The PDK used here is ASAP7 with modified .lib files: the timing, capacitance and power values were changed, while the .lef, .gds and wire RC files are unchanged. All results below are for the modified .lib, and differ from what the original PDK gives.

$ cat src/rtl/window_mult_sched.sv
// Windowing scheduler: pairs stream samples with ROM coefficients; results emerge PIPE_NUM enabled cycles later.
// Backpressure: m_tready low with m_tvalid high freezes the multiplier pipe and tags, and drops s_tready.
package axis_pkg;
  typedef struct packed {
    logic signed [15:0] re;
    logic signed [15:0] im;
  } sample_t_int;
endpackage

module window_mult_sched
  import axis_pkg::*;
#(
  parameter int PIPE_NUM  = 10,
  parameter int FRAME_LEN = 1024,
  parameter int SYMMETRIC = 0,
  localparam int ADDR_W   = (SYMMETRIC != 0) ? $clog2(FRAME_LEN) - 1 : $clog2(FRAME_LEN)
) (
  input  logic              clk,
  input  logic              rst,
  input  logic              cfg_en,
  input  sample_t_int       s_tdata,
  input  logic              s_tvalid,
  input  logic              s_tlast,
  output logic              s_tready,
  output logic [ADDR_W-1:0] coef_addr,
  input  sample_t_int       coef_data,
  output logic              mult_en,
  output sample_t_int       mult_a,
  output sample_t_int       mult_b,
  input  sample_t_int       mult_z,
  output sample_t_int       m_tdata,
  output logic              m_tvalid,
  output logic              m_tlast,
  input  logic              m_tready,
  output logic              frame_err,
  output logic              busy
);

  localparam int CNT_W = $clog2(FRAME_LEN);
  localparam logic [CNT_W-1:0] CNT_MAX  = CNT_W'(FRAME_LEN - 1);
  localparam logic [CNT_W-1:0] CNT_HALF = CNT_W'(FRAME_LEN / 2);

  typedef enum logic [1:0] {
    IDLE  = 2'd0,
    RUN   = 2'd1,
    DRAIN = 2'd2
  } state_t;

  state_t              state_q, state_d;
  logic [CNT_W-1:0]    cnt_q, cnt_d;
  logic [PIPE_NUM-1:0] vld_sr_q, vld_sr_d;
  logic [PIPE_NUM-1:0] last_sr_q, last_sr_d;
  logic                frame_err_q, frame_err_d;
  logic                accept;
  logic                at_max;

  always_ff @(posedge clk) begin
    if (rst) begin
      state_q     <= IDLE;
      cnt_q       <= '0;
      vld_sr_q    <= '0;
      last_sr_q   <= '0;
      frame_err_q <= 1'b0;
    end else begin
      state_q     <= state_d;
      cnt_q       <= cnt_d;
      vld_sr_q    <= vld_sr_d;
      last_sr_q   <= last_sr_d;
      frame_err_q <= frame_err_d;
    end
  end

  always_comb begin
    mult_en  = ~(vld_sr_q[PIPE_NUM-1] & ~m_tready);
    s_tready = mult_en & (state_q == RUN);
    accept   = s_tvalid & s_tready;
    at_max   = (cnt_q == CNT_MAX);

    // A tlast or a full count both close the frame, so a bad length resyncs on the next sample.
    cnt_d = cnt_q;
    if (accept) begin
      cnt_d = (s_tlast | at_max) ? '0 : cnt_q + 1'b1;
    end
    frame_err_d = accept & (s_tlast ^ at_max);

    vld_sr_d  = vld_sr_q;
    last_sr_d = last_sr_q;
    if (mult_en) begin
      vld_sr_d  = (vld_sr_q << 1) | PIPE_NUM'(accept);
      last_sr_d = (last_sr_q << 1) | PIPE_NUM'(accept & s_tlast);
    end

    state_d = state_q;
    unique case (state_q)
      IDLE:    if (cfg_en) state_d = RUN;
      RUN:     if (!cfg_en && (cnt_d == '0)) state_d = DRAIN;
      DRAIN:   if (vld_sr_q == '0) state_d = IDLE;
      default: state_d = IDLE;
    endcase
  end

  generate
    if (SYMMETRIC != 0) begin : g_sym
      logic [CNT_W-1:0] mirror;
      assign mirror    = CNT_MAX - cnt_q;
      assign coef_addr = (cnt_q < CNT_HALF) ? cnt_q[ADDR_W-1:0] : mirror[ADDR_W-1:0];
    end else begin : g_full
      assign coef_addr = cnt_q;
    end
  endgenerate

  assign mult_a    = s_tdata;
  assign mult_b    = coef_data;
  assign m_tdata   = mult_z;
  assign m_tvalid  = vld_sr_q[PIPE_NUM-1];
  assign m_tlast   = last_sr_q[PIPE_NUM-1];
  assign frame_err = frame_err_q;
  assign busy      = (state_q != IDLE);

endmodule

$ cat config.mk
export PLATFORM = asap7
export DESIGN_NAME = window_mult_sched
export DESIGN_NICKNAME = d
export VERILOG_FILES = /design/src/rtl/window_mult_sched.sv
export SDC_FILE = /design/constraint.sdc
export NUM_CORES = 1
export LEC_CHECK = 0
export ABC_AREA = 1
export BC_NLDM_LIB_FILES = /design/modified/asap7sc7p5t_AO_RVT_FF_nldm_211120.lib /design/modified/asap7sc7p5t_INVBUF_RVT_FF_nldm_220122.lib /design/modified/asap7sc7p5t_OA_RVT_FF_nldm_211120.lib /design/modified/asap7sc7p5t_SIMPLE_RVT_FF_nldm_211120.lib /design/modified/asap7sc7p5t_SEQ_RVT_FF_nldm_220123.lib
export BUFFER_PORTS_ARGS = -buffer_cell BUFx2_ASAP7_75t_R
export CAP_MARGIN = 0
export CELL_PAD_IN_SITES_DETAIL_PLACEMENT = 1
export CELL_PAD_IN_SITES_GLOBAL_PLACEMENT = 1
export CORE_MARGIN = 1
export CORE_UTILIZATION = 29
export CORNER = BC
export CTS_BUF_LIST = BUFx2_ASAP7_75t_R BUFx4_ASAP7_75t_R BUFx8_ASAP7_75t_R
export DETAILED_ROUTE_END_ITERATION = 8
export GPL_TIMING_DRIVEN = 0
export PLACE_DENSITY_LB_ADDON = 0.1
export SETUP_SLACK_MARGIN = 20.0
export SYNTH_ARGS = -nofsm -noshare
export SYNTH_HDL_FRONTEND = slang
export SYNTH_SLANG_ARGS = --single-unit
$ cat constraint.sdc
# times in ps, capacitances in fF
create_clock -name clk -period 360 [get_ports clk]
set_input_delay 72 -clock clk [delete_from_list [all_inputs] [get_ports clk]]
set_output_delay 72 -clock clk [all_outputs]
set_load 1 [all_outputs]
$ cat asap7_excerpts/config.mk
# From asap7/config.mk (excerpt)
# The design's config.mk overrides what is set with ?=.
export DONT_USE_CELLS          = *x1p*_ASAP7* *xp*_ASAP7*
export DONT_USE_CELLS          += SDF* ICG*
export IO_PLACER_H             ?= M4
export IO_PLACER_V             ?= M5
export PLACE_DENSITY ?= 0.60
export MIN_ROUTING_LAYER       ?= M2
export MIN_CLK_ROUTING_LAYER   ?= M4
export MAX_ROUTING_LAYER       ?= M7
$ cat asap7_excerpts/tech.lef
# From asap7/lef/asap7_tech_1x_201209.lef (excerpt)
LAYER M2
  TYPE ROUTING ;
  DIRECTION HORIZONTAL ;
  WIDTH 0.018 ;
  PITCH 0.045 0.036 ;
END M2
LAYER M3
  TYPE ROUTING ;
  DIRECTION VERTICAL ;
  PITCH 0.036 ;
  WIDTH 0.018 ;
END M3
LAYER M4
  TYPE ROUTING ;
  DIRECTION HORIZONTAL ;
  PITCH 0.048 ;
  WIDTH 0.024 ;
END M4
LAYER M5
  TYPE ROUTING ;
  DIRECTION VERTICAL ;
  PITCH 0.048 ;
  WIDTH 0.024 ;
END M5
LAYER M6
  TYPE ROUTING ;
  DIRECTION HORIZONTAL ;
  PITCH 0.064 ;
  WIDTH 0.032 ;
END M6
LAYER M7
  TYPE ROUTING ;
  DIRECTION VERTICAL ;
  PITCH 0.064 ;
  WIDTH 0.032 ;
  TYPE ROUTING ;
  DIRECTION VERTICAL ;
END M7
# From asap7/lef/asap7sc7p5t_28_R_1x_220121a.lef (excerpt)
SITE asap7sc7p5t
  CLASS CORE ;
  SIZE 0.054 BY 0.270 ;
END asap7sc7p5t
$ cat asap7_excerpts/setRC.tcl
# From asap7/setRC.tcl (excerpt)
# Resistance in kohm and capacitance in fF, per um of wire. Final timing uses extracted values instead.
set_layer_rc -layer M2 -resistance 4.62311E-02 -capacitance 1.84542E-01
set_layer_rc -layer M3 -resistance 3.63251E-02 -capacitance 1.53955E-01
set_layer_rc -layer M4 -resistance 2.03083E-02 -capacitance 1.89434E-01
set_layer_rc -layer M5 -resistance 1.93005E-02 -capacitance 1.71593E-01
set_layer_rc -layer M6 -resistance 1.18619E-02 -capacitance 1.76146E-01
set_layer_rc -layer M7 -resistance 1.25311E-02 -capacitance 1.47030E-01
set_wire_rc -signal -resistance 3.23151E-02 -capacitance 1.73323E-01
set_wire_rc -clock -resistance 5.13971E-02 -capacitance 1.44549E-01
$ cat asap7_excerpts/modified/cells.lib
/* modified .lib (not the original values) */
/* An excerpt, not the whole library; the values are the modified ones that the flow read. It holds,
   for a selection of cell families, the type with the most instances after synthesis of the first
   run. Some cells of the worst setup path after layout of the first run are included. Delay tables
   are given for some arcs of that path, cut to the rows and columns near its slews and loads. The
   other tables are samples, cut to their first index points. Units and nominal conditions, the same
   in each file, are given once. Other cells, attributes and tables are omitted. */
/* /design/modified/asap7sc7p5t_AO_RVT_FF_nldm_211120.lib (modified) */
library (asap7sc7p5t_AO_RVT_FF_nldm_211120) {
  delay_model : table_lookup;
  capacitive_load_unit (1,ff);
  leakage_power_unit : "1pW";
  time_unit : "1ps";
  voltage_unit : "1V";
  nom_voltage : 0.77;
  lu_table_template (delay_template_7x7_x1) {
    variable_1 : input_net_transition;
    variable_2 : total_output_net_capacitance;
  }
  cell (AO21x1_ASAP7_75t_R) {
    area : 0.08748;
    leakage_power () {
      value : 38.5471;
    }
    pin (Y) {
      direction : output;
      function : "(A1 * A2) + (B)";
      timing () {
        related_pin : "A1";
        timing_sense : positive_unate;
        timing_type : combinational;
        cell_rise (delay_template_7x7_x1) {
          index_1 ("5, 10");
          index_2 ("0.72, 1.44");
          values ( \
            "24.2418, 28.7139", \
            "25.9679, 30.4473" \
          );
        }
      }
    }
    pin (A1) {
      direction : input;
      capacitance : 0.558007;
    }
    pin (A2) {
      direction : input;
      capacitance : 0.570756;
    }
    pin (B) {
      direction : input;
      capacitance : 0.571017;
    }
  }
}
/* /design/modified/asap7sc7p5t_INVBUF_RVT_FF_nldm_220122.lib (modified) */
library (asap7sc7p5t_INVBUF_RVT_FF_nldm_211120) {
  lu_table_template (delay_template_7x7_x1) {
    variable_1 : input_net_transition;
    variable_2 : total_output_net_capacitance;
  }
  power_lut_template (power_template_7x7_x1) {
    variable_1 : input_transition_time;
    variable_2 : total_output_net_capacitance;
  }
  cell (BUFx12f_ASAP7_75t_R) {
    area : 0.26244;
    pin (Y) {
      direction : output;
      function : "A";
      timing () {
        related_pin : "A";
        timing_sense : positive_unate;
        timing_type : combinational;
        cell_rise (delay_template_7x7_x1) {
          index_1 ("10, 20, 40");
          index_2 ("11.52, 23.04, 46.08");
          values ( \
            "23.021, 27.9034, 36.803", \
            "26.8356, 31.7387, 40.658", \
            "32.0662, 37.052, 46.0364" \
          );
        }
      }
    }
    pin (A) {
      direction : input;
      capacitance : 2.26352;
    }
  }
  cell (BUFx2_ASAP7_75t_R) {
    area : 0.0729;
    leakage_power () {
      value : 50.4476;
    }
    pin (Y) {
      direction : output;
      function : "A";
      internal_power () {
        related_pin : "A";
        rise_power (power_template_7x7_x1) {
          index_1 ("5, 10, 20");
          index_2 ("1.44, 2.88, 5.76");
          values ( \
            "0.171233, 0.179048, 0.187342", \
            "0.166108, 0.172912, 0.180808", \
            "0.161756, 0.16651, 0.170739" \
          );
        }
      }
    }
    pin (A) {
      direction : input;
      capacitance : 0.502027;
    }
  }
  cell (INVx1_ASAP7_75t_R) {
    area : 0.04374;
    leakage_power () {
      value : 25.4406;
    }
    pin (Y) {
      direction : output;
      function : "!A";
    }
    pin (A) {
      direction : input;
      capacitance : 0.717902;
    }
  }
  cell (INVx2_ASAP7_75t_R) {
    area : 0.05832;
    pin (Y) {
      direction : output;
      function : "!A";
      timing () {
        related_pin : "A";
        timing_sense : negative_unate;
        timing_type : combinational;
        cell_rise (delay_template_7x7_x1) {
          index_1 ("10, 20");
          index_2 ("1.44, 2.88");
          values ( \
            "10.0439, 13.6468", \
            "13.2143, 18.0206" \
          );
        }
      }
    }
    pin (A) {
      direction : input;
      capacitance : 1.38647;
    }
  }
}
/* /design/modified/asap7sc7p5t_OA_RVT_FF_nldm_211120.lib (modified) */
library (asap7sc7p5t_OA_RVT_FF_nldm_211120) {
  lu_table_template (delay_template_7x7_x1) {
    variable_1 : input_net_transition;
    variable_2 : total_output_net_capacitance;
  }
  cell (OA211x2_ASAP7_75t_R) {
    area : 0.11664;
    leakage_power () {
      value : 61.5272;
    }
    pin (Y) {
      direction : output;
      function : "(A1 * B * C) + (A2 * B * C)";
    }
    pin (A1) {
      direction : input;
      capacitance : 0.546578;
    }
    pin (A2) {
      direction : input;
      capacitance : 0.576123;
    }
    pin (B) {
      direction : input;
      capacitance : 0.441387;
    }
    pin (C) {
      direction : input;
      capacitance : 0.451734;
    }
  }
  cell (OAI21x1_ASAP7_75t_R) {
    area : 0.11664;
    pin (Y) {
      direction : output;
      function : "(!A1 * !A2) + (!B)";
      timing () {
        related_pin : "A1";
        timing_sense : negative_unate;
        timing_type : combinational;
        cell_fall (delay_template_7x7_x1) {
          index_1 ("20, 40");
          index_2 ("1.44, 2.88, 5.76");
          values ( \
            "12.9053, 17.5859, 25.7792", \
            "15.5222, 21.01, 30.4647" \
          );
        }
      }
    }
    pin (A1) {
      direction : input;
      capacitance : 1.2516;
    }
    pin (A2) {
      direction : input;
      capacitance : 1.08971;
    }
    pin (B) {
      direction : input;
      capacitance : 1.39268;
    }
  }
}
/* /design/modified/asap7sc7p5t_SIMPLE_RVT_FF_nldm_211120.lib (modified) */
library (asap7sc7p5t_SIMPLE_RVT_FF_nldm_250407) {
  lu_table_template (delay_template_7x7) {
    variable_1 : input_net_transition;
    variable_2 : total_output_net_capacitance;
  }
  power_lut_template (power_template_7x7) {
    variable_1 : input_transition_time;
    variable_2 : total_output_net_capacitance;
  }
  cell (AND3x1_ASAP7_75t_R) {
    area : 0.08748;
    cell_leakage_power : 36.1101;
    leakage_power () {
      value : 36.1101;
    }
    pin (Y) {
      direction : output;
      function : "(A * B * C)";
      timing () {
        related_pin : "A";
        timing_sense : positive_unate;
        timing_type : combinational;
        cell_rise (delay_template_7x7) {
          index_1 ("5, 10");
          index_2 ("0.72, 1.44, 2.88");
          values ( \
            "27.0981, 31.5023, 39.0226", \
            "29.2585, 33.6381, 41.1468" \
          );
        }
      }
    }
    pin (A) {
      direction : input;
      capacitance : 0.718654;
    }
    pin (B) {
      direction : input;
      capacitance : 0.673692;
    }
    pin (C) {
      direction : input;
      capacitance : 0.709959;
    }
  }
  cell (NAND2x1_ASAP7_75t_R) {
    area : 0.08748;
    cell_leakage_power : 61.3392;
    leakage_power () {
      value : 61.3392;
    }
    pin (Y) {
      direction : output;
      function : "(!A) + (!B)";
      timing () {
        related_pin : "A";
        timing_sense : negative_unate;
        timing_type : combinational;
        cell_fall (delay_template_7x7) {
          index_1 ("10, 20, 40");
          index_2 ("1.44, 2.88");
          values ( \
            "9.17502, 12.5059", \
            "10.6985, 14.5004", \
            "12.7583, 17.3402" \
          );
        }
      }
      internal_power () {
        related_pin : "B";
        rise_power (power_template_7x7) {
          index_1 ("5, 10, 20");
          index_2 ("0.72, 1.44");
          values ( \
            "0.183884, 0.201045", \
            "0.167713, 0.182602", \
            "0.161996, 0.170903" \
          );
        }
      }
    }
    pin (A) {
      direction : input;
      capacitance : 0.981872;
    }
    pin (B) {
      direction : input;
      capacitance : 0.9833;
    }
  }
  cell (NOR2x1_ASAP7_75t_R) {
    area : 0.08748;
    cell_leakage_power : 19.2666;
    leakage_power () {
      value : 19.2666;
    }
    pin (Y) {
      direction : output;
      function : "(!A * !B)";
    }
    pin (A) {
      direction : input;
      capacitance : 1.07855;
    }
    pin (B) {
      direction : input;
      capacitance : 1.09315;
    }
  }
  cell (NOR2x2_ASAP7_75t_R) {
    area : 0.1458;
    pin (Y) {
      direction : output;
      function : "(!A * !B)";
      timing () {
        related_pin : "A";
        timing_sense : negative_unate;
        timing_type : combinational;
        cell_fall (delay_template_7x7) {
          index_1 ("20, 40, 80");
          index_2 ("5.76, 11.52");
          values ( \
            "22.1231, 31.1066", \
            "28.5936, 39.2877", \
            "37.277, 51.301" \
          );
        }
      }
    }
    pin (A) {
      direction : input;
      capacitance : 2.08723;
    }
    pin (B) {
      direction : input;
      capacitance : 2.20431;
    }
  }
  cell (OR4x1_ASAP7_75t_R) {
    area : 0.10206;
    cell_leakage_power : 36.1938;
    leakage_power () {
      value : 36.1938;
    }
    pin (Y) {
      direction : output;
      function : "(A) + (B) + (C) + (D)";
      timing () {
        related_pin : "A";
        timing_sense : positive_unate;
        timing_type : combinational;
        cell_rise (delay_template_7x7) {
          index_1 ("5, 10");
          index_2 ("0.72, 1.44");
          values ( \
            "11.6802, 14.0918", \
            "13.349, 15.7636" \
          );
        }
      }
    }
    pin (A) {
      direction : input;
      capacitance : 0.650361;
    }
    pin (B) {
      direction : input;
      capacitance : 0.607509;
    }
    pin (C) {
      direction : input;
      capacitance : 0.606211;
    }
    pin (D) {
      direction : input;
      capacitance : 0.624139;
    }
  }
}
/* /design/modified/asap7sc7p5t_SEQ_RVT_FF_nldm_220123.lib (modified) */
library (asap7sc7p5t_SEQ_RVT_FF_nldm_220123) {
  lu_table_template (delay_template_7x7) {
    variable_1 : input_net_transition;
    variable_2 : total_output_net_capacitance;
  }
  power_lut_template (passive_power_template_7x1) {
    variable_1 : input_transition_time;
  }
  cell (DFFHQNx1_ASAP7_75t_R) {
    area : 0.2916;
    leakage_power () {
      value : 129.6;
    }
    pin (QN) {
      direction : output;
      function : "IQN";
    }
    pin (CLK) {
      direction : input;
      capacitance : 0.51679;
      internal_power () {
        when : "(!D * !QN)";
        fall_power (passive_power_template_7x1) {
          index_1 ("5, 10");
          values ( \
            "0.744537, 0.738527" \
          );
        }
      }
    }
    pin (D) {
      direction : input;
      capacitance : 0.615136;
    }
    ff (IQN,IQNN) {
      clocked_on : "CLK";
      next_state : "!D";
    }
  }
  cell (DFFHQNx2_ASAP7_75t_R) {
    area : 0.30618;
    pin (QN) {
      direction : output;
      function : "IQN";
      timing () {
        related_pin : "CLK";
        timing_sense : non_unate;
        timing_type : rising_edge;
        cell_rise (delay_template_7x7) {
          index_1 ("10, 20, 40, 80");
          index_2 ("2.88, 5.76");
          values ( \
            "64.9474, 73.8859", \
            "68.699, 77.6015", \
            "74.1547, 83.0563", \
            "81.1665, 90.0733" \
          );
        }
      }
    }
    pin (CLK) {
      direction : input;
      capacitance : 0.516739;
    }
    pin (D) {
      direction : input;
      capacitance : 0.615337;
    }
    ff (IQN,IQNN) {
      clocked_on : "CLK";
      next_state : "!D";
    }
  }
}
(results with the modified .lib)
### After elaboration in Yosys (flattened, before gate mapping)

Cells that the tools add are included.

| word-level totals | value |
|---|---|
| output and inout bits | 112 |
| register bits | 33 |
| word-level logic and storage cells | 36 |
| input port bits | 102 |

| cells by class | value |
|---|---|
| reductions and logical operators | 7 |
| bitwise logic cells | 11 |
| equal/unequal tests | 6 |
| multiplexer cells | 6 |
| $add $sub $neg | 1 |

Operators by type and width:

| kind | number |
|---|---|
| zero test 10 bit | 2 |
| two-way mux 10 bit | 2 |
| bitwise OR 10 x 1 -> 10 bit | 2 |
| adder 10 x 1 -> 10 bit, second input constant | 1 |
| == test 10 bit, second input constant | 1 |
| two-way mux 2 bit | 3 |
| case mux 2 bit (3 select lines) | 1 |
| AND 1 bit | 5 |
| != test 2 bit, second input constant | 2 |
| AND reduction 3 bit | 1 |
| == test 2 x 1 -> 1 bit, second input constant | 1 |
| == test 2 bit, second input constant | 1 |
| zero test 2 bit | 1 |
| != test 2 x 1 -> 1 bit, second input constant | 1 |
| NOT 1 bit | 2 |
| nonzero test 2 bit | 1 |
| logical AND 1 bit | 1 |
| zero test 1 bit | 1 |
| bitwise OR 1 bit | 1 |
| XOR 1 bit | 1 |

### Longest topological paths before layout

Gate-level depths: netlist of the first run.

| depth | value |
|---|---|
| depth after elaboration | 10 |
| gate-level depth with buffers | 15 |
| depth with buffers taken out | 14 |

### Least setup slack after synthesis of the first run

Ideal clock, no wire load.

| timing | value |
|---|---|
| path kind | flip-flop to flip-flop |
| start | register cnt_q[0], in the netlist coef_addr[0] |
| end | register state_q[0] |
| path buffers | 1 |
| clock period less this slack | 314.7 ps |
| setup slack | 45.3 ps |
| cell stages (with the launch flop) | 14 |
| data required time | 337.8 ps |
| library setup time | 22.2 ps |
| arrival | 292.5 ps |
| path through | DFFHQNx1 > NOR2x2 > NAND2x2 > OAI21x1 > NAND2x2 > BUFx12f > NAND2x1 > NAND3x1 > NOR2x1 > NAND2x1 > NAND2x1 > NAND2x1 > NAND2x1 > INVx2 |

| on the way | value |
|---|---|
| cells in the longest elaborated chain, start to end | 8 |
| elaborated cells between the ends (all ways) | 9 |
| classes of those cells | 1 x add/sub; 2 x eq/ne; 2 x mux; 1 x bitwise; 3 x reduce/logical |

Ends and longest elaborated chain:

| element | line | text |
|---|---|---|
| from (decl) | 50 | `logic [CNT_W-1:0] cnt_q, cnt_d;` |
| from (signal assigned) | 66 | `cnt_q <= cnt_d;` |
| parallel branches: the longest is 3 deep, another holds adder 10 x 1 -> 10 bit | - |  |
| two-way mux 10 bit * | 81 | `if (accept) begin` |
| zero test 10 bit * | 96 | `RUN: if (!cfg_en && (cnt_d == '0)) state_d = DRAIN;` |
| logical AND 1 bit * | 96 |  |
| != test 2 x 1 -> 1 bit (no source line) * | - |  |
| AND reduction 3 bit (no source line) * | - |  |
| to (signal assigned) | 65 | `state_q <= state_d;` |
| to (decl) | 49 | `state_t state_q, state_d;` |

Mark *: on every way between the ends.
A chain may end at the register's enable or synchronous reset.

### Final worst setup path of the first run

Same ends and word-level chain as after synthesis.

### Use of the excerpt's cells after synthesis of the first run

Cells by type:

| cell type | number | total area (sq um) |
|---|---|---|
| BUFx2 | 103 | 7.509 |
| NAND2x1 | 48 | 4.199 |
| INVx1 | 35 | 1.531 |
| DFFHQNx1 | 33 | 9.623 |
| NOR2x1 | 20 | 1.750 |
| OA211x2 | 10 | 1.166 |
| OAI21x1 | 10 | 1.166 |
| AO21x1 | 10 | 0.875 |
| INVx2 | 7 | 0.408 |
| OR4x1 | 4 | 0.408 |
| AND3x1 | 4 | 0.350 |
| BUFx12f | 2 | 0.525 |
| NOR2x2 | 2 | 0.292 |
| other types (10) | 36 | 5.103 |
| all cells | 324 | 34.905 |

### Worst setup path after layout of the first run, arc by arc

Loads are pin plus wire capacitance. Wire resistance can move a delay away from a plain table lookup.

| start of the path | value |
|---|---|
| path kind | flip-flop to flip-flop |
| clock arrival at the launching flip-flop | 62.5 ps |

Arc by arc:

| cell type | timing arc | edge in and out | wire delay to the input (ps) | input slew (ps) | fanout | load capacitance (fF) | cell delay (ps) |
|---|---|---|---|---|---|---|---|
| DFFHQNx2 | CLK -> QN | rise -> rise | 0.0 | 23.4 | 4 | 5.61 | 77.7 |
| NOR2x2 | A -> Y | rise -> fall | 0.8 | 42.3 | 6 | 8.55 | 33.8 |
| NAND2x2 | A -> Y | fall -> rise | 1.3 | 46.2 | 6 | 7.57 | 32.3 |
| OAI21x1 | A1 -> Y | rise -> fall | 0.9 | 40.0 | 2 | 3.07 | 21.5 |
| NAND2x2 | B -> Y | fall -> rise | 0.3 | 29.6 | 2 | 3.40 | 17.7 |
| BUFx12f | A -> Y | rise -> rise | 0.2 | 25.8 | 10 | 12.15 | 27.8 |
| NAND2x1 | A -> Y | rise -> fall | 2.5 | 19.1 | 2 | 2.49 | 13.2 |
| NAND3x1 | B -> Y | fall -> rise | 0.3 | 17.9 | 1 | 1.24 | 16.6 |
| NOR2x1 | B -> Y | rise -> fall | 0.1 | 19.9 | 1 | 1.35 | 14.4 |
| NAND2x1 | B -> Y | fall -> rise | 0.2 | 16.7 | 2 | 2.23 | 15.9 |
| NAND2x1 | B -> Y | rise -> fall | 0.2 | 21.8 | 1 | 1.10 | 10.0 |
| NAND2x1 | B -> Y | fall -> rise | 0.1 | 13.6 | 1 | 1.19 | 11.3 |
| NAND2x1 | B -> Y | rise -> fall | 0.1 | 14.3 | 1 | 1.41 | 9.8 |
| INVx2 | A -> Y | fall -> rise | 0.1 | 12.4 | 1 | 0.66 | 8.7 |

| at the end point | value |
|---|---|
| arrival | 380.5 ps |
| data required time | 413.5 ps |
| setup slack | 33.0 ps |

(results with the modified .lib)
==> results.yml, run 1 <==
status:
  status: "completed"
floorplanning:
  rows: 40
  core_area_um2: 118
  start_util_pct: 29.6
  dieArea_um2: 168
  die_y_um: 13.0
  die_x_um: 13.0
  ioPinCount: 214
setup_path:
  cpMaxStageDelayCell: "DFFHQNx2"
  path_cells: "NOR2x2 > NAND2x2 > OAI21x1 > NAND2x2 > BUFx12f > NAND2x1 > NAND3x1 > NOR2x1 > NAND2x1 > NAND2x1 > NAND2x1 > NAND2x1 > INVx2"
  endpoint_kind: "register"
  crit_top_cell: "NAND2x1"
  cpLargestDelayFamily: "simple AND/OR/NAND/NOR gates"
  crit_buf_inv: 2
  crit_path_start_kind: "register"
  crit_path_max_incr_delay_ps: 78
  worst-path-stages: 13
  reg2reg_depth: 13
  worst-path-max-fanout: 10
  critPathRequiredTime_ps: 413
  arrival_ps: 380
  crit_type: "reg -> reg"
sta:
  period_minus_slack_ps: 327
  rsz0062_at_grt: "yes"
  drv_slew: 0
  post-route-period-util_pct: 90.8
  skew_ps: 2.49
  worstMarginPinSlew_ps: 79.6
  slew_headroom_pct: 75.1
  hold_violations: 0
  final.setup.tns_ps: 0
  fin_hold_ws_ps: 43.3
  finalSetupViolations: 0
  fmax_mhz: 3060
logic_synthesis:
  synth_nets: 426
  postSynth.asyncResetShare_pct: 0
  synth_comb_area_leader: "simple AND/OR/NAND/NOR gates"
  yosys.area_share.simple_pct: 30.5
  yosys.area_share.adder_pct: 0
  netlist-cell-type-count: 23
  synth-xor-area-share_pct: 0
  yosys_warnings: 1
  yosys_register_bits: 33
  synth_area_um2: 34.9
  synthFlopType: "DFFHQNx1"
  synth_cells: 324
  seq_area_frac_synth_pct: 27.6
  synth_compound_area_share_pct: 11.5
  syn_area_per_cell_um2: 0.108
routing:
  drtPass1Iterations: 2
  drc_errors: 0
  drt_iter0_drc: 28
  via_per_inst: 5.43
  wirelength_um: 870
  wl_per_cell_um: 1.65
  via_count: 2860
  drtAntennaViolNets: 0
power_and_ir_drop:
  leakage_nw: 20.0
  power.density_nw_per_um2: 6290
  p_total_w: 0.000293
  ir_worst_vdd_uv: 1550
clocking:
  htreeDepth: 2
  clock-sinks: 33
  numCtsBuffers: 5
  clk_latency_ps: 63
  cts_tree: "done"
  cts_buffer_depth: 2
  cts.clk_slew.worst_paths_ps: 23
  root_buffer: "BUFx4"
  cts_hold_repair.buffers: 0
global_routing:
  grt_pass1_vias: 3102
  grt_max_degree: 11
  overflow: 0
  grt_pass1_wl_um: 1320
  grtUsageTotal_pct: 6.01
placed_design:
  port_buffers: 116
  gp_congestion: 0.507
  place_area_um2: 45.7
  dp.cells: 520
  dpl.hpwl_um: 777
finish:
  mostFrequentLayoutCells: "BUFx2, NAND2x1, INVx1, DFFHQNx1, NOR2x1"
  fillers: 832
  final-seq-area_um2: 9.64
  drive_gt1_share_pct: 58.6
  layout_commonest_cell: "BUFx2"
  areaGrowthSynthToFinish_pct: 33.4
  nets: 549
  diodes: 0
  multi_input_area_um2: 14.8
  instances_no_fill: 527
  final_cell_area_um2: 46.6
hold_path:
  hold_depth: 4
  hold_class: "in -> reg"
job:
  maxCapViolCount: 0
[where the power goes]
part,total [W],internal (W),switching [W]
sequential,0.000146,0.000143,0.00000295
combinational,0.0000714,0.0000372,0.0000342
clock,0.0000754,0.0000273,0.0000481
[layout make-up]
class | instances | area share (%)
Inverter | 43 | 4.32
Multi-Input combinational cell | 138 | 31.8
Clock inverter | 2 | 0.282
Buffer | 109 | 18.4
Clock buffer | 5 | 1.10
Tap cell | 80 | 5.01
Sequential cell | 33 | 20.7
Timing Repair Buffer | 117 | 18.3
[state kept, by name, summed over array words and instances (netlist names)]
| signal | flops |
|---|---|
| state_q | 2 |
| last_sr_q | 10 |
| frame_err | 1 |
| vld_sr_q | 10 |
| coef_addr | 10 |
[per-stage QoR]
stage / worst slack (ps) / utilization, %
floorplan: 45.3 / -
global placement: 21.7 / 38.8
detailed placement: 18.7 / 38.8
CTS: 21.1 / 39.5
global route: 18.6 / 39.5
finish: 33.0 / 39.5
[cell usage after synthesis, types with 4 or more instances]
| master | count | area, um2 |
|---|---|---|
| AO21x1 | 10 | 0.875 |
| AND3x1 | 4 | 0.350 |
| OAI21x1 | 10 | 1.17 |
| BUFx2 | 103 | 7.51 |
| NAND2x2 | 5 | 0.729 |
| DFFHQNx1 | 33 | 9.62 |
| NAND2x1 | 48 | 4.20 |
| AOI21x1 | 7 | 0.816 |
| INVx1 | 35 | 1.53 |
| OR4x1 | 4 | 0.408 |
| NAND3x1 | 13 | 2.08 |
| OA211x2 | 10 | 1.17 |
| INVx2 | 7 | 0.408 |
| NOR2x1 | 20 | 1.75 |
[worst min-delay path, delay by kind of cell]
| kind | cells | cell delay [ps] |
|---|---|---|
| and+or+nand+nor | 3 | 35 |
| buffers and inverters | 1 | 18 |
[path summary, 6_finish.rpt]
| path | from | to | slack, ps |
|---|---|---|---|
| min | s_tlast | coef_addr[8] | 43 |
| max reg2reg | coef_addr[0] | state_q[0] | 33 |
| min reg2reg | last_sr_q[6] | last_sr_q[6] | 58 |
| max | coef_addr[0] | state_q[0] | 33 |
[layer usage]
layer / track usage (%) / routed length, um
M7: 0 / 0
M6: 0 / 0
M5: 4.30 / 119
M4: 2.39 / 79
M3: 11.4 / 373
M2: 11.7 / 297
[kinds of logic (layout without fill, tap and decap cells)]
logic type / count (synthesis) / after routing
buffers and inverters: 153 / 276
AND/OR/NAND/NOR: 101 / 101
AO/OA/AOI/OAI: 37 / 37
flip-flops: 33 / 33
[repair_timing]
item | 4_1_cts | 5_1_grt
gates resized for setup | 4 | 2
endpoints found under the setup margin | 1 | 3
pin swaps | 1 | 0
setup buffers | 1 | 0
gates cloned | 0 | 0
Note: power is estimated with default switching activity, not from simulation.
==> inputs of run 2 (changes only) <==
--- a/config.mk
+++ b/config.mk
@@ -5,14 +5,13 @@
 export SDC_FILE = /design/constraint.sdc
 export NUM_CORES = 1
 export LEC_CHECK = 0
-export ABC_AREA = 1
 export BC_NLDM_LIB_FILES = /design/modified/asap7sc7p5t_AO_RVT_FF_nldm_211120.lib /design/modified/asap7sc7p5t_INVBUF_RVT_FF_nldm_220122.lib /design/modified/asap7sc7p5t_OA_RVT_FF_nldm_211120.lib /design/modified/asap7sc7p5t_SIMPLE_RVT_FF_nldm_211120.lib /design/modified/asap7sc7p5t_SEQ_RVT_FF_nldm_220123.lib
 export BUFFER_PORTS_ARGS = -buffer_cell BUFx2_ASAP7_75t_R
-export CAP_MARGIN = 0
+export CAP_MARGIN = 20
 export CELL_PAD_IN_SITES_DETAIL_PLACEMENT = 1
 export CELL_PAD_IN_SITES_GLOBAL_PLACEMENT = 1
 export CORE_MARGIN = 1
-export CORE_UTILIZATION = 29
+export CORE_UTILIZATION = 27
 export CORNER = BC
 export CTS_BUF_LIST = BUFx2_ASAP7_75t_R BUFx4_ASAP7_75t_R BUFx8_ASAP7_75t_R
 export DETAILED_ROUTE_END_ITERATION = 8
(results with the modified .lib)
==> results.yml, run 2 <==
floorplanning:
  start_util_pct: 27.4
  dieArea_um2: 160
  ioPinCount: 214
  core_area_um2: 112
  die_x_um: 12.7
  rows: 39
  die_y_um: 12.7
logic_synthesis:
  postSynth.asyncResetShare_pct: 0
  netlist-cell-type-count: 29
  syn_area_per_cell_um2: 0.108
  yosys.area_share.adder_pct: 0
  synth_area_um2: 30.7
  yosysMostFrequentCell: "BUFx2"
  yosys_warnings: 1
  yosysTopAreaCell: "DFFHQNx1"
  synthFlopType: "DFFHQNx1"
  yosys.area_share.simple_pct: 19.2
  synth_cells: 285
  synth.area.top_cells: "DFFHQNx1, BUFx2, OA211x2"
  synth_compound_area_share_pct: 16.2
  synth_comb_area_leader: "buffers and inverters"
  seq_area_frac_synth_pct: 31.3
  yosys_register_bits: 33
  synth_nets: 387
  synthTopCellsByCount: "BUFx2, INVx1, DFFHQNx1"
  synth-xor-area-share_pct: 1.57
  netlist.area_leader.share_pct: 31.3
placed_design:
  port_buffers: 115
  post-place-ws_ps: -20.9
  gp_congestion: 0.507
  dp.cells: 478
  dpl.hpwl_um: 735
  place_area_um2: 41.4
setup_path:
  reg2reg_to: "state_q[0]"
  critPathLaunch: "state_q[0]"
  reg2reg_depth: 8
  worst-path-max-fanout: 5
  r2r-start: "state_q[0]"
  arrival_ps: 386
  crit_type: "reg -> reg"
  critPathRequiredTime_ps: 410
  endpoint_kind: "register"
  crit_path_start_kind: "register"
  r2r_slack_ps: 24
job:
  maxCapViolCount: 0
power_and_ir_drop:
  leakage_nw: 18.9
  p_total_w: 0.000298
  p_sw_w: 0.0000775
  p_clk_share_pct: 30.3
  power.density_nw_per_um2: 6760
  ir_worst_vdd_uv: 2340
  comb_power_share_pct: 21.3
  internal_power_w: 0.000220
  seq_power_share_pct: 48.4
  p_sw_share_pct: 26.0
global_routing:
  grt_max_degree: 11
  grt_pass1_wl_um: 1360
  grtUsagem3_pct: 12.2
  use_m4_pct: 2.92
  use_m2_pct: 12.7
  grtUsageTotal_pct: 6.49
  overflow: 0
  grt_pass1_vias: 2998
  grt.busiest_layer: "M2"
finish:
  final_cell_area_um2: 44.0
  drive_gt1_share_pct: 68.2
  fillers: 801
  nets: 526
  instances_no_fill: 503
  diodes: 0
  mostFrequentLayoutCells: "BUFx2, INVx1, DFFHQNx1, NAND2x1"
  final-seq-area_um2: 9.64
  areaGrowthSynthToFinish_pct: 43.4
  layout_commonest_cell: "BUFx2"
  multi_input_area_um2: 11.5
sta:
  worstMarginPinSlew_ps: 81.2
  hold_violations: 0
  slew_headroom_pct: 74.6
  period_minus_slack_ps: 336
  rsz0062_at_grt: "yes"
  post-route-period-util_pct: 93.3
  finalSetupViolations: 0
  skew_ps: 3.32
  fin_hold_ws_ps: 20.3
  fmax_mhz: 2980
  drv_slew: 0
  fin_ws_ps: 24.0
clocking:
  clk_latency_ps: 63
  clock-sinks: 33
  cts_buffer_depth: 2
  numCtsBuffers: 5
  htreeDepth: 2
  cts.clk_slew.worst_paths_ps: 24
  cts_tree: "done"
  cts_hold_repair.buffers: 0
  root_buffer: "BUFx4"
hold_path:
  min_from: "rst"
  hold-path-endpoint: "coef_addr[8]"
  hold_depth: 2
  hold_class: "in -> reg"
routing:
  drc_errors: 0
  drt_iter0_drc: 49
  wl_per_cell_um: 1.78
  wirelength_um: 897
  drtPass1Iterations: 3
  via_per_inst: 5.60
  drtAntennaViolNets: 0
  via_count: 2818
status:
  status: "completed"
[run 2: cell types whose count changed after synthesis, moves of 7 or more]
cell	change
NAND2x1	-28
NOR2x1	-14
AND3x1	+8
OA21x2	+8
OA211x2	+7
NAND3x1	-13
[run 2: worst max-delay path by stage]
stage / end / depth (start not counted)
global placement: state_q[1] / 9
global route: state_q[0] / 8
CTS: state_q[1] / 8
finish: state_q[0] / 8
detailed placement: state_q[1] / 9
floorplan: state_q[1] / 8
[run 2: logic make-up after synthesis]
logic type / count (synthesis)
xor+xnor: 3
compound gates: 43
simple gates: 62
buf+inv: 144
flops: 33
[run 2: layer usage]
layer	vias up	share of wire, %	routed length, um
M7	-	0	0
M6	0	0	0
M5	0	13	116
M4	165	9.4	84
M3	257	43	389
M2	1291	34	307
M1	1105	-	-
[run 2: final cells by class]
class                           instances  area share (%)
Buffer                                108            18.6
Clock buffer                            7            1.79
Clock inverter                          1           0.166
Inverter                               36            3.67
Multi-Input combinational cell        108            26.1
Sequential cell                        33            21.9
Tap cell                               78            5.16
Timing Repair Buffer                  132            22.7
[run 2: power by group through the flow]
| stage | sequential [W] | combinational (W) | clock [W] |
|---|---|---|---|
| 2_1_floorplan | 0.000150 | 0.0000373 | 0 |
| 5_1_grt | 0.000144 | 0.0000675 | 0.0000955 |
| 3_3_place_gp | 0.000150 | 0.0000615 | 0 |
| 3_5_place_dp | 0.000150 | 0.0000621 | 0 |
| 6_report | 0.000144 | 0.0000636 | 0.0000903 |
| 4_1_cts | 0.000144 | 0.0000635 | 0.0000917 |
[run 2: through the flow]
stage	setup TNS (ps)	util [%]
3_3_place_gp	-42.0	37.0
4_1_cts	0	38.6
3_5_place_dp	-41.2	37.0
6_report	0	39.3
2_1_floorplan	0	-
5_1_grt	0	39.3
[run 2: critical path, stage by stage, from the launching register on]
cell and delay, ps:
DFFHQNx1 73, INVx1 37, AND4x1 56, BUFx6f 26, BUFx3 23, NAND2x1 8, AO21x1 35, AND3x4 41
AOI211x1 22
[run 2: timing repair]
action,in CTS,in global routing
pin swaps,6,9
cloned,0,0
setup buffers,10,7
gates resized for setup,1,4
endpoints found under the setup margin,4,4
==> inputs of run 3 (changes only) <==
--- a/config.mk
+++ b/config.mk
@@ -10,12 +10,12 @@
 export CAP_MARGIN = 20
 export CELL_PAD_IN_SITES_DETAIL_PLACEMENT = 1
 export CELL_PAD_IN_SITES_GLOBAL_PLACEMENT = 1
+export CORE_ASPECT_RATIO = 1.2
 export CORE_MARGIN = 1
 export CORE_UTILIZATION = 27
 export CORNER = BC
 export CTS_BUF_LIST = BUFx2_ASAP7_75t_R BUFx4_ASAP7_75t_R BUFx8_ASAP7_75t_R
 export DETAILED_ROUTE_END_ITERATION = 8
-export GPL_TIMING_DRIVEN = 0
 export PLACE_DENSITY_LB_ADDON = 0.1
 export SETUP_SLACK_MARGIN = 20.0
 export SYNTH_ARGS = -nofsm -noshare
(results with the modified .lib)
==> results.yml, run 3 (synthesis results as in run 2) <==
clocking:
  cts_tree: "done"
  cts_hold_repair.buffers: 0
  cts_buffer_depth: 2
  clk_latency_ps: 64
  cts.clk_slew.worst_paths_ps: 25
  numCtsBuffers: 5
  root_buffer: "BUFx4"
  htreeDepth: 2
  clock-sinks: 33
finish:
  multi_input_area_um2: 11.4
  mostFrequentLayoutCells: "INVx1, DFFHQNx1, BUFx2, NAND2x1, OA211x2"
  nets: 324
  fillers: 601
  final-seq-area_um2: 9.62
  diodes: 0
  final_cell_area_um2: 28.8
  layout_commonest_cell: "INVx1"
  drive_gt1_share_pct: 38.6
  areaGrowthSynthToFinish_pct: -6.08
power_and_ir_drop:
  p_sw_share_pct: 25.7
  ir_worst_vdd_uv: 2230
  p_sw_w: 0.0000633
  p_total_w: 0.000246
  internal_power_w: 0.000183
  comb_power_share_pct: 8.4
  leakage_nw: 13.0
  seq_power_share_pct: 58.5
  power.density_nw_per_um2: 8530
  p_clk_share_pct: 33.1
sta:
  drv_slew: 0
  final.setup.tns_ps: 0
  worstMarginPinSlew_ps: 90.6
  fin_hold_ws_ps: 34.9
  slew_headroom_pct: 71.7
  finalSetupViolations: 0
  period_minus_slack_ps: 330
  hold_violations: 0
  fmax_mhz: 3030
  skew_ps: 3.37
  rsz0062_at_grt: "no"
  post-route-period-util_pct: 91.8
status:
  status: "completed"
placed_design:
  gp_congestion: 0.498
  dpl.hpwl_um: 446
  place_area_um2: 27.9
  port_buffers: 21
routing:
  drtPass1Iterations: 2
  wl_per_cell_um: 1.94
  drtAntennaViolNets: 0
  wirelength_um: 597
  drt_iter0_drc: 23
  drc_errors: 0
  via_per_inst: 6.05
  via_count: 1858
setup_path:
  crit_type: "reg -> out"
  cpMaxStageDelayCell: "DFFHQNx1"
  critPathRequiredTime_ps: 288
  reg2reg_depth: 6
  worst-path-max-fanout: 32
  path_cells: "NOR2x2 > INVx3 > BUFx6f > BUFx2"
  endpoint_kind: "primary output"
  crit_path_start_kind: "register"
  arrival_ps: 258
  crit_path_max_incr_delay_ps: 73
global_routing:
  overflow: 0
  use_m2_pct: 9.42
  grtUsagem3_pct: 8.62
  use_m4_pct: 1.98
  grt_max_degree: 33
  grtUsageTotal_pct: 4.53
  grt_pass1_wl_um: 913
  grt_pass1_vias: 1738
  grt.busiest_layer: "M2"
floorplanning:
  start_util_pct: 28.0
  dieArea_um2: 161
  rows: 42
  die_y_um: 13.7
  ioPinCount: 214
  die_x_um: 11.7
  core_area_um2: 110
hold_path:
  hold_depth: 2
  hold_class: "in -> reg"
job:
  maxCapViolCount: 0
[run 3: changes by cell type in the layout (fill, tap and decap cells not counted), sizes merged]
cell  delta
INV      +1
BUF    -203
[run 3: critical path, delay by kind of cell (launching register included)]
kind	cells	cell delay, ps
buffers and inverters	3	90
flip-flops	1	73
AND/OR/NAND/NOR	1	24
[run 3: power by group through the flow]
stage	clock, W	sequential, W	combinational, W
2_1_floorplan	0	0.000150	0.0000373
3_3_place_gp	0	0.000150	0.0000213
3_5_place_dp	0	0.000150	0.0000212
4_1_cts	0.0000835	0.000144	0.0000212
5_1_grt	0.0000874	0.000144	0.0000221
6_report	0.0000814	0.000144	0.0000207
[run 3: layout make-up]
class                      instances  area share, %
clock buffer                       6           2.12
multi-input combinational        108           39.4
clock inverter                     2          0.404
tap                               84           8.49
timing repair buffer              38           10.7
inverter                          36           5.56
sequential                        33           33.4
[run 3: layer usage]
metal	up-vias	routed length, um
M7	-	0
M6	0	9
M5	42	35
M4	163	49
M3	57	269
M2	895	232
M1	701	-
[run 3: worst paths after layout]
check | from | end | slack [ps]
max | vld_sr_q[9] | mult_en | 30
min | rst | coef_addr[1] | 35
max reg2reg | coef_addr[2] | state_q[1] | 35
min reg2reg | vld_sr_q[8] | vld_sr_q[9] | 68
[run 3: metrics by stage]
| stage | worst slack [ps] | util, % | cells |
|---|---|---|---|
| finish | 29.6 | 26.3 | 307 |
| global route | 22.3 | 26.3 | 307 |
| CTS | 25.7 | 26.2 | 305 |
| detailed placement | 20.9 | 25.4 | 297 |
| global placement | 21.3 | 25.4 | 297 |
| floorplan | 21.7 | - | 285 |
[run 3: timing repair]
| item | in CTS | in global routing |
|---|---|---|
| resized for setup | 2 | 0 |
| pin swaps | 0 | 1 |
| gates cloned | 0 | 0 |
| setup endpoints to repair | 1 | 2 |
| setup buffers | 0 | 2 |
| hold endpoints to repair | 0 | 0 |
